## src/rtl/pt_check_if.sv

```systemverilog
// pt_check bus: start handshake, result, and plaintext read port.
// The slave side is the checker; the master side owns en and memory data.
interface pt_check_if;
  logic       en;
  logic       rdy;
  logic       done;
  logic       valid;
  logic [7:0] bad_addr;
  logic [7:0] pt_addr;
  logic [7:0] pt_rddata;

  modport master (
    output en,
    output pt_rddata,
    input  rdy,
    input  done,
    input  valid,
    input  bad_addr,
    input  pt_addr
  );

  modport slave (
    input  en,
    input  pt_rddata,
    output rdy,
    output done,
    output valid,
    output bad_addr,
    output pt_addr
  );
endinterface

```

## src/rtl/pt_check.sv

```systemverilog
// Plaintext validator: reads length-prefixed message, checks each
// character lies in [LO,HI], reports pass/fail and first bad address.
module pt_check #(
  parameter logic [7:0] LO = 8'h20,
  parameter logic [7:0] HI = 8'h7E
) (
  input logic      clk,
  input logic      rst,
  pt_check_if.slave bus
);

  localparam logic [2:0] IDLE      = 3'd0;
  localparam logic [2:0] READ_LEN  = 3'd1;
  localparam logic [2:0] LATCH_LEN = 3'd2;
  localparam logic [2:0] REQ       = 3'd3;
  localparam logic [2:0] CMP       = 3'd4;
  localparam logic [2:0] FINISH    = 3'd5;

  logic [2:0] state;
  logic [7:0] len;
  logic [7:0] i;
  logic       ok;
  logic       rdy;
  logic       done;
  logic       valid;
  logic [7:0] bad_addr;
  logic [7:0] pt_addr;
  logic       out_of_range;

  assign bus.rdy      = rdy;
  assign bus.done     = done;
  assign bus.valid    = valid;
  assign bus.bad_addr = bad_addr;
  assign bus.pt_addr  = pt_addr;

  // Unsigned range test on the character currently on the read port.
  always_comb begin
    out_of_range = (bus.pt_rddata < LO) || (bus.pt_rddata > HI);
  end

  // Scan FSM; pt_addr is registered so it only moves on clock edges.
  always_ff @(posedge clk) begin
    if (rst) begin
      state    <= IDLE;
      len      <= 8'd0;
      i        <= 8'd0;
      ok       <= 1'b0;
      rdy      <= 1'b1;
      done     <= 1'b0;
      valid    <= 1'b0;
      bad_addr <= 8'd0;
      pt_addr  <= 8'd0;
    end else begin
      done <= 1'b0;
      unique case (state)
        IDLE: begin
          if (bus.en) begin
            state    <= READ_LEN;
            rdy      <= 1'b0;
            valid    <= 1'b0;
            bad_addr <= 8'd0;
            pt_addr  <= 8'd0;
          end
        end
        READ_LEN: begin
          state <= LATCH_LEN;
        end
        LATCH_LEN: begin
          len <= bus.pt_rddata;
          i   <= 8'd1;
          if (bus.pt_rddata == 8'd0) begin
            ok    <= 1'b1;
            state <= FINISH;
          end else begin
            pt_addr <= 8'd1;
            state   <= REQ;
          end
        end
        REQ: begin
          state <= CMP;
        end
        CMP: begin
          if (out_of_range) begin
            ok       <= 1'b0;
            bad_addr <= i;
            pt_addr  <= 8'd0;
            state    <= FINISH;
          end else if (i == len) begin
            ok      <= 1'b1;
            pt_addr <= 8'd0;
            state   <= FINISH;
          end else begin
            i       <= i + 8'd1;
            pt_addr <= i + 8'd1;
            state   <= REQ;
          end
        end
        FINISH: begin
          valid <= ok;
          rdy   <= 1'b1;
          done  <= 1'b1;
          state <= IDLE;
        end
        default: begin
          state <= IDLE;
        end
      endcase
    end
  end

endmodule

```

## src/flat_wrapper.sv

```systemverilog
// flat-port wrapper written by rule: the top's interface ports become plain ports
module pt_check_flat 
#(
  parameter logic [7:0] LO = 8'h20,
  parameter logic [7:0] HI = 8'h7E
)
  (clk, rst, bus_en, bus_pt_rddata, bus_rdy, bus_done, bus_valid, bus_bad_addr, bus_pt_addr);
  pt_check_if bus_i ();
  input logic clk;
  input logic rst;
  input wire logic [$bits(bus_i.en)-1:0] bus_en;
  input wire logic [$bits(bus_i.pt_rddata)-1:0] bus_pt_rddata;
  output wire logic [$bits(bus_i.rdy)-1:0] bus_rdy;
  output wire logic [$bits(bus_i.done)-1:0] bus_done;
  output wire logic [$bits(bus_i.valid)-1:0] bus_valid;
  output wire logic [$bits(bus_i.bad_addr)-1:0] bus_bad_addr;
  output wire logic [$bits(bus_i.pt_addr)-1:0] bus_pt_addr;
  assign bus_i.en = bus_en;
  assign bus_i.pt_rddata = bus_pt_rddata;
  assign bus_rdy = bus_i.rdy;
  assign bus_done = bus_i.done;
  assign bus_valid = bus_i.valid;
  assign bus_bad_addr = bus_i.bad_addr;
  assign bus_pt_addr = bus_i.pt_addr;
  pt_check #(.LO(LO), .HI(HI)) u_core (.clk(clk), .rst(rst), .bus(bus_i));
endmodule
```

## config.mk

```make
export PLATFORM = ihp-sg13g2
export DESIGN_NAME = pt_check_flat
export DESIGN_NICKNAME = d
export VERILOG_FILES = /design/src/rtl/pt_check_if.sv /design/src/rtl/pt_check.sv /design/src/flat_wrapper.sv
export SDC_FILE = /design/constraint.sdc
export NUM_CORES = 1
export LEC_CHECK = 0
export ABC_AREA = 1
export BUFFER_PORTS_ARGS = -buffer_cell sg13g2_buf_2
export CORE_ASPECT_RATIO = 0.6
export CORE_MARGIN = 24
export CORE_UTILIZATION = 45
export DETAILED_ROUTE_END_ITERATION = 12
export PLACE_DENSITY = 0.65
export SLEW_MARGIN = 10
export SYNTH_ARGS = -nofsm -noshare
export SYNTH_HDL_FRONTEND = slang
export SYNTH_SLANG_ARGS = --single-unit
```

## constraint.sdc

```tcl
create_clock -name clk -period 1.1 [get_ports clk]
set_input_delay 0.22 -clock clk [delete_from_list [all_inputs] [get_ports clk]]
set_output_delay 0.22 -clock clk [all_outputs]
set_load 0.05 [all_outputs]
```

==> out/metrics.cfg, run 1 <==
[setup_path]
critical-path-top-delay-family=simple AND/OR/NAND/NOR gates
crit_path_top_delay_cell=dfrbpq_2
critical_path.n_buffers_inverters=3
crit_fanout=8
end_kind=flop
critPathKind=reg -> reg
startpoint_type=flop
critical_path_required_ns=1.19
crit_top_cell=nor2_2
arrival_ns=1.18
critical_path_cell_sequence=nor2_2 > inv_2 > nor2_2 > buf_2 > inv_4 > nor3_1 > nand2_2 > a21oi_1
slowest_delay_ns=0.19

[place]
place.detailed.instances=355
dp_worst_setup_slack_ns=-0.0711
port_buffers=29
detailedPlacementHpwl_mm=5.91
placer_s_final_routability_congestion_estimate=0.479

[drt]
remaining_drc_errors=0
drt-vias-per-instance=5.07
first_pass_iters=4
route.antenna.remaining_nets=0
wl_per_cell_um=20.0
first_iter_violations=119
detailroute.via_count=1913
drt-total-wl_mm=7.55

[grt]
grt_first_pass_wirelength_mm=12.2
overall_global_routing_usage_pct=5.53
gr-usage-metal3_pct=10.3
grt_start_max_net_pins=9
metal4_usage_pct=0
grt_pass1_vias=2038
antenna_found_initial=0
gr-usage-metal2_pct=11.9
grt-ovfl-total=0
grt-busiest-layer=Metal2

[cts]
max-clock-path-buffers=2
insertion_delay_ns=0.23
cts_buffers=9
cts.htree.levels=3
cts_hold_buffers=0
cts.reportedPaths.clkPinSlew_ns=0.04
tritoncts=built
clock-sinks=39
clockRootBuffer=buf_4

[sta]
worst-slew-pin-transition_ns=0.178
final-max-slew-violation-count=0
fanout_violations=0
hold_viol=0
max_freq_ghz=0.920
min_clock_period_post_route_ns=1.09
fin_setup_tns_ns=0
final.period_utilization_pct=98.8
finalSetupViolCount=0
grt_setup_unrepaired=true
final.setup.worst_slack_ns=0.0129
maxSlewHeadroom_pct=92.9
fin_skew_ns=0.0111

[layout]
layout.cells.non_filler=377
filler_cell_count=406
layout-area-overhead-vs-synth_pct=31.6
share_of_layout_cells_above_drive_strength_1_pct=26.5
design.final.nets=389
num_antenna_cells=0
multiInputGateArea_um2=1600
ff_latch_area_um2=1930
final_core_utilization_pct=65.2

[die]
well_tap_count=0
die_area_um2=19600
fp.dieW_um=165
die_height_um=118
placement_rows=17
ios=30
initial_utilization_pct=49.5
coreArea_um2=7530

[logic_synthesis]
syn_area_um2=3730
synth.yosys.seq_area_share_pct=51.3
number_of_warnings_reported_in_the_yosys_synthesis_log=1
area_contributors_post_synth=dfrbpq_1 51%, a21oi_1 8.8%, nand2_1 6.0%
synthesis.area_per_instance_um2=14.9
synth_top_cell_by_area=dfrbpq_1
top_flip_flop_cell_by_instance_count_after_synthesis=dfrbpq_1
post-synth-top-count-cell=dfrbpq_1
synth.ff_latch_count=39
synth.cells.most_frequent=39 x dfrbpq_1, 36 x a21oi_1, 31 x nand2_1
synth.distinct_cells=27
synth_top_area_share_pct=51.3
synthesis.instances=250

[power_and_ir_drop]
max-vdd-ir-drop_mv=8.68
total_leakage_power_uw=0.185
p_per_area_nw_per_um2=668

[run]
max-cap-violations=0

[outcome]
outcome=complete, no violations

[min_path]
hold_path.class=in -> reg

-- flip-flops by register name, summed over array words and instances, names as in the netlist --
name	cells
u_core.bus.pt_addr	8
u_core.ok	1
u_core.i	8
u_core.bus.bad_addr	8
u_core.bus.rdy	1
u_core.bus.valid	1
u_core.bus.done	1
u_core.len	8
u_core.state	3
-- per-stage QoR --
stage / area, um2 / total power, uW / hold slack, ns
2_1_floorplan: 4000 / 2430 / 0.270
3_3_place_gp: 4560 / 2590 / 0.284
3_5_place_dp: 4560 / 2600 / 0.286
4_1_cts: 4710 / 3230 / 0.175
5_1_grt: 4900 / 3430 / 0.179
6_report: 4900 / 3280 / 0.193
-- logic make-up (layout without fill, tap and decap cells) --
logic type             after synthesis  in the layout  synth area share, %
AO/OA/AOI/OAI                       55             55                 13.6
XOR/XNOR                             5              5                 1.95
buffers and inverters               37            126                 7.16
flip-flops                          39             39                 51.3
other                                1             39                0.195
AND/OR/NAND/NOR                    113            113                 25.8
-- area by class of cell --
cell class | instances | share of cell area [%]
Clock buffer | 9 | 2.66
Clock inverter | 1 | 0.111
Inverter | 29 | 3.92
Multi-Input combinational cell | 173 | 32.6
Sequential cell | 39 | 39.3
Tie cell | 39 | 5.77
Timing Repair Buffer | 87 | 15.7
-- worst paths after layout --
path,startpoint,endpoint,slack (ns),depth (start not counted)
setup / recovery,u_core.state[1],u_core.bus.pt_addr[3],0.01,8
hold / removal,rst,u_core.bus.valid,0.19,2
setup reg to reg,u_core.state[1],u_core.bus.pt_addr[3],0.01,8
hold reg to reg,u_core.ok,u_core.ok,0.30,2
-- power by group --
group / total [uW] / switching [uW] / internal, uW
logic: 551 / 348 / 203
clock network: 639 / 336 / 303
registers: 2090 / 38.6 / 2050
total: 3280 / 723 / 2550
-- timing repair --
item | 4_1_cts | 5_1_grt
setup buffers | 1 | 11
setup endpoints to repair | 12 | 34
gates cloned | 0 | 0
resized for setup | 3 | 33
pin swaps | 2 | 14
-- placed cells by master, fill, tap and decap left out, types with 5 or more instances in the layout --
cell type | netlist | routed
nand2_2 | 7 | 10
nand2_1 | 31 | 28
buf_2 | 0 | 37
xnor2_1 | 5 | 5
inv_1 | 23 | 19
nand2b_1 | 6 | 5
dfrbpq_1 | 39 | 30
dfrbpq_2 | 0 | 9
buf_4 | 0 | 12
a21oi_1 | 36 | 35
inv_2 | 4 | 7
nor2_1 | 30 | 25
o21ai_1 | 16 | 16
nor2_2 | 4 | 9
tiehi | 1 | 39
nor3_1 | 6 | 5
nand3_1 | 18 | 18
buf_1 | 6 | 44
-- per-layer routing --
layer / part of all wire [%] / routed length [um]
Metal2: 49 / 3720
Metal3: 50 / 3770
Metal4: 0.73 / 55
Metal5: 0 / 0
Note: power is estimated with default switching activity, not from simulation.
==> run 2: changes to the inputs <==
Settings changed: RECOVER_POWER set to 25.
==> run 2 against run 1 <==
Against the previous run:
- cell count is the same
- core utilization shrank 0.19 points
- sequential cell count is the same
- non-clock buffer count is the same
- die area is the same
- clock power is essentially flat
- count of clock-buffer cells in the layout is the same
- global-route usage is the same
- total power shrank 0.14%
- sequential share of layout area grew 0.12 points
==> out/metrics.cfg, run 2 (synthesis results as in run 1) <==
[place]
detailedPlacementHpwl_mm=5.91
place.detailed.instances=355
port_buffers=29
placer_s_final_routability_congestion_estimate=0.479
placed_area_um2=4560

[layout]
multiInputGateArea_um2=1600
layout-area-overhead-vs-synth_pct=31.2
layout.cells.non_filler=377
filler_cell_count=409
most_common_library_cell_in_the_layout_ignoring_fill_and_taps=buf_1
ff_latch_area_um2=1930
share_of_layout_cells_above_drive_strength_1_pct=24.4
num_antenna_cells=0
design.final.nets=389
most-common-layout-cells=52 x buf_1, 39 x tiehi, 35 x a21oi_1
final_design_area_no_fill_um2=4890

[setup_path]
critical_path.n_buffers_inverters=3
arrival_ns=1.17
reg2reg_depth=8
reg2reg_end=u_core.bus.pt_addr[3]
critical_path_cell_sequence=nor2_2 > inv_2 > nor2_2 > buf_2 > inv_4 > nor3_1 > nand2_2 > a21oi_1
critical-path-top-delay-family=simple AND/OR/NAND/NOR gates
critical_path_required_ns=1.19
slowest_delay_ns=0.19
startpoint_type=flop
end_kind=flop
critical_path.reg2reg.startpoint=u_core.state[1]
critPathKind=reg -> reg
crit_path_top_delay_cell=dfrbpq_2
crit_fanout=8
crit_top_cell=nor2_2
r2r_setup_slack_ns=0.01

[sta]
worst-slew-pin-transition_ns=0.224
min_clock_period_post_route_ns=1.09
fin_skew_ns=0.0112
maxSlewHeadroom_pct=91.1
finalSetupViolCount=0
final.period_utilization_pct=98.7
hold_ws_ns=0.190
final-max-slew-violation-count=0
fanout_violations=0
grt_setup_unrepaired=true
hold_viol=0
fin_setup_tns_ns=0
max_freq_ghz=0.921

[cts]
cts.htree.levels=3
insertion_delay_ns=0.23
clockRootBuffer=buf_4
clock-sinks=39
cts_hold_buffers=0
cts_buffers=9
cts.reportedPaths.clkPinSlew_ns=0.04
tritoncts=built
max-clock-path-buffers=2

[grt]
overall_global_routing_usage_pct=5.53
grt_pass1_vias=2038
grt_first_pass_wirelength_mm=12.2
grt_start_max_net_pins=9
grt-ovfl-total=0
antenna_found_initial=0

[power_and_ir_drop]
total_leakage_power_uw=0.185
totalPowerFinal_uw=3270
p_per_area_nw_per_um2=669
max-vdd-ir-drop_mv=7.91

[drt]
remaining_drc_errors=0
drt-total-wl_mm=7.54
metal4_length_um=60
metal3_wirelength_mm=3.77
drt-vias-per-instance=5.08
wl_per_cell_um=20.0
first_iter_violations=115
metal2_length_mm=3.71
uppermost_layer_routed=Metal4
detailroute.via_count=1916
route.antenna.remaining_nets=0
first_pass_iters=4

[die]
die_area_um2=19600
ios=30
fp.dieW_um=165
coreArea_um2=7530
die_height_um=118
initial_utilization_pct=49.5
well_tap_count=0
placement_rows=17

[min_path]
hold_path.class=in -> reg
worst_hold_path.endpoint=u_core.bus.valid
worst_hold_startpoint=rst
whs_path_depth=2

[outcome]
outcome=complete, no violations

[run]
max-cap-violations=0

-- run 2: cell type report --
class	count	share of cell area, %
inverters	29	3.93
tie cells	39	5.79
clock inverters	1	0.111
flip-flops and latches	39	39.4
repair buffers	87	15.4
clock buffers	9	2.67
multi-input cells	173	32.7
-- run 2: layer usage --
metal | GRT usage (%) | up-vias
Metal1 | - | 1060
Metal2 | 11.9 | 832
Metal3 | 10.3 | 24
Metal4 | 0 | 0
Metal5 | 0 | -
-- run 2: power by group --
part           total (uW)  switching (uW)  internal (uW)
sequential           2090            38.4           2050
clock                 637             334            303
combinational         548             348            201
-- run 2: how the worst max path moves through the flow --
| stage | from | end | slack, ns | depth (start not counted) |
|---|---|---|---|---|
| 2_1_floorplan | u_core.i[1] | u_core.i[7] | 0.14 | 7 |
| 3_3_place_gp | bus_pt_rddata[5] | u_core.bus.pt_addr[6] | -0.07 | 10 |
| 3_5_place_dp | bus_pt_rddata[5] | u_core.bus.bad_addr[0] | -0.07 | 9 |
| 4_1_cts | u_core.state[2] | u_core.bus.bad_addr[0] | 0.004 | 7 |
| 5_1_grt | u_core.state[1] | u_core.bus.pt_addr[3] | -0.04 | 8 |
| 6_report | u_core.state[1] | u_core.bus.pt_addr[3] | 0.01 | 8 |
-- run 2: worst register-to-register path, stage by stage, from the launching register on --
cell and delay (ns):
dfrbpq_2 0.19, nor2_2 0.07, inv_2 0.04, nor2_2 0.13, buf_2 0.13, inv_4 0.05
nor3_1 0.16, nand2_2 0.10, a21oi_1 0.10
-- run 2: stage by stage --
step / setup WS, ns / utilization [%]
3_5_place_dp: -0.0711 / 60.6
3_3_place_gp: -0.0706 / 60.6
5_1_grt: -0.0415 / 65.0
6_report: 0.0145 / 65.0
4_1_cts: 0.00377 / 62.6
2_1_floorplan: 0.135 / -
-- run 2: repair_timing --
item | in CTS | in global routing
setup buffers | 1 | 11
endpoints found under the setup margin | 12 | 34
resized for setup | 3 | 33
pin swaps | 2 | 14
==> run 3: changes to the inputs <==
Settings changed: CTS_CLUSTER_SIZE set to 5, GPL_TIMING_DRIVEN set to 1, SETUP_SLACK_MARGIN set to 0.4.
==> run 3 against run 2 <==
Against the previous run:
- the run now ends with negative setup slack unresolved
- first-iteration DRC count up 41%
- hold slack gained 0.021 ns
- cell count increased by 12%
- fmax shrank 4.7%
- clock skew barely moved
==> out/metrics.cfg, run 3 (synthesis results as in run 1) <==
[die]
initial_utilization_pct=49.5
die_height_um=118
placement_rows=17
ios=30
coreArea_um2=7530
well_tap_count=0
fp.dieW_um=165
die_area_um2=19600

[drt]
drt-vias-per-instance=5.14
remaining_drc_errors=0
wl_per_cell_um=20.8
first_iter_violations=162
route.antenna.remaining_nets=0
detailroute.via_count=2167
drt-total-wl_mm=8.79
first_pass_iters=4

[min_path]
whs_path_depth=3
hold_path.class=in -> reg

[place]
detailedPlacementHpwl_mm=5.75
placer_s_final_routability_congestion_estimate=0.477
port_buffers=29
place.detailed.instances=351
dp_worst_setup_slack_ns=-0.0541

[sta]
min_clock_period_post_route_ns=1.14
final.period_utilization_pct=104
max_freq_ghz=0.878
hold_viol=0
final.setup.worst_slack_ns=-0.0396
grt_setup_unrepaired=true
finalSetupViolCount=4
final-max-slew-violation-count=0
maxSlewHeadroom_pct=90.9
fin_skew_ns=0.0111
worst-slew-pin-transition_ns=0.229
fanout_violations=0

[power_and_ir_drop]
power_switching_share_pct=22.3
power_frac_clock_pct=19.7
p_seq_share_pct=59.2
max-vdd-ir-drop_mv=12.4
total_leakage_power_uw=0.154
p_per_area_nw_per_um2=617
switching_power_uw=794
pwr-share-comb_pct=21.1
cell_internal_pwr_uw=2770

[layout]
filler_cell_count=337
num_antenna_cells=0
most_common_library_cell_in_the_layout_ignoring_fill_and_taps=buf_1
most-common-layout-cells=86 x buf_1, 39 x tiehi, 28 x a21oi_1
ff_latch_area_um2=1960
layout-area-overhead-vs-synth_pct=54.8
design.final.nets=428
layout.cells.non_filler=422
multiInputGateArea_um2=1700
share_of_layout_cells_above_drive_strength_1_pct=34.6

[cts]
cts_hold_buffers=0
max-clock-path-buffers=2
cts_buffers=9
cts.reportedPaths.clkPinSlew_ns=0.04
clockRootBuffer=buf_4
cts.htree.levels=3
tritoncts=built
clock-sinks=39
insertion_delay_ns=0.23

[setup_path]
startpoint_type=flop
end_kind=flop
critPathKind=reg -> reg
critical_path_cell_sequence=nand2_2 > nor3_2 > nand4_1 > buf_2 > xnor2_1 > nor2_2 > nor2b_2 > nor2_2
crit_path_top_delay_cell=dfrbpq_2
critical_path_required_ns=1.20
slowest_delay_ns=0.22
arrival_ns=1.24
crit_top_cell=nor2_2
reg2reg_depth=8
crit_fanout=4
critical-path-top-delay-family=simple AND/OR/NAND/NOR gates
critical_path.n_buffers_inverters=1
path_depth=8

[outcome]
failed_checks=negative setup slack
outcome=finished, violations left

[grt]
grt_first_pass_wirelength_mm=13.1
grt_pass1_vias=2179
grt-ovfl-total=0
overall_global_routing_usage_pct=5.97
antenna_found_initial=0
grt_start_max_net_pins=9

[run]
max-cap-violations=0

==> run 3: cell count changes in the layout (fill, tap and decap cells not counted), sizes merged <==
cell and change:
buf +45
==> run 3: worst paths after layout <==
| check | to | slack [ns] | from |
|---|---|---|---|
| worst max-delay path | u_core.i[7] | -0.04 | u_core.i[1] |
| worst min-delay path | u_core.len[7] | 0.21 | bus_pt_rddata[7] |
| worst max register to register | u_core.i[7] | -0.04 | u_core.i[1] |
| worst min register to register | u_core.ok | 0.30 | u_core.ok |
==> run 3: tightest hold or removal path: cells and delay by family <==
kind | cells | cell delay (ns)
AO/OA/AOI/OAI | 2 | 0.12
buffers and inverters | 1 | 0.07
==> run 3: per-layer routing <==
metal   vias to the layer above  track usage [%]  wire length, um
Metal1                     1150                -                -
Metal2                      948             14.3             4560
Metal3                       67             10.0             3890
Metal4                        2                0              322
Metal5                        -                0               14
==> run 3: area by class of cell <==
class                   instances  share of cell area, %
clock buffers                  15                   3.02
clock inverters                 1                 0.0944
inverters                      29                   3.74
multi-input cells             173                   29.5
flip-flops and latches         39                   33.9
tie cells                      39                   4.91
repair buffers                126                   24.9
==> run 3: power by group through the flow <==
| stage | Combinational (uW) | Clock [uW] | Sequential [uW] |
|---|---|---|---|
| after floorplan | 262 | 0 | 2180 |
| after global placement | 493 | 0 | 2110 |
| after detailed placement | 500 | 0 | 2110 |
| after CTS | 650 | 720 | 2110 |
| after global routing | 823 | 785 | 2110 |
| final | 750 | 702 | 2110 |
==> run 3: stage by stage <==
stage | hold slack, ns | utilization [%] | TNS [ns] | cell area [um2] | power (uW)
global placement | 0.286 | 61.0 | -0.215 | 4590 | 2600
detailed placement | 0.285 | 61.0 | -0.504 | 4590 | 2610
floorplan | 0.270 | - | 0 | 4070 | 2440
global route | 0.207 | 76.6 | -0.743 | 5770 | 3720
CTS | 0.204 | 72.7 | 0 | 5470 | 3480
finish | 0.211 | 76.6 | -0.0809 | 5770 | 3560
==> run 3: repair_timing <==
action                     CTS  global route
gates resized for setup     85            33
setup buffers               37            18
pin swaps                   14            19
setup endpoints to repair   58            58
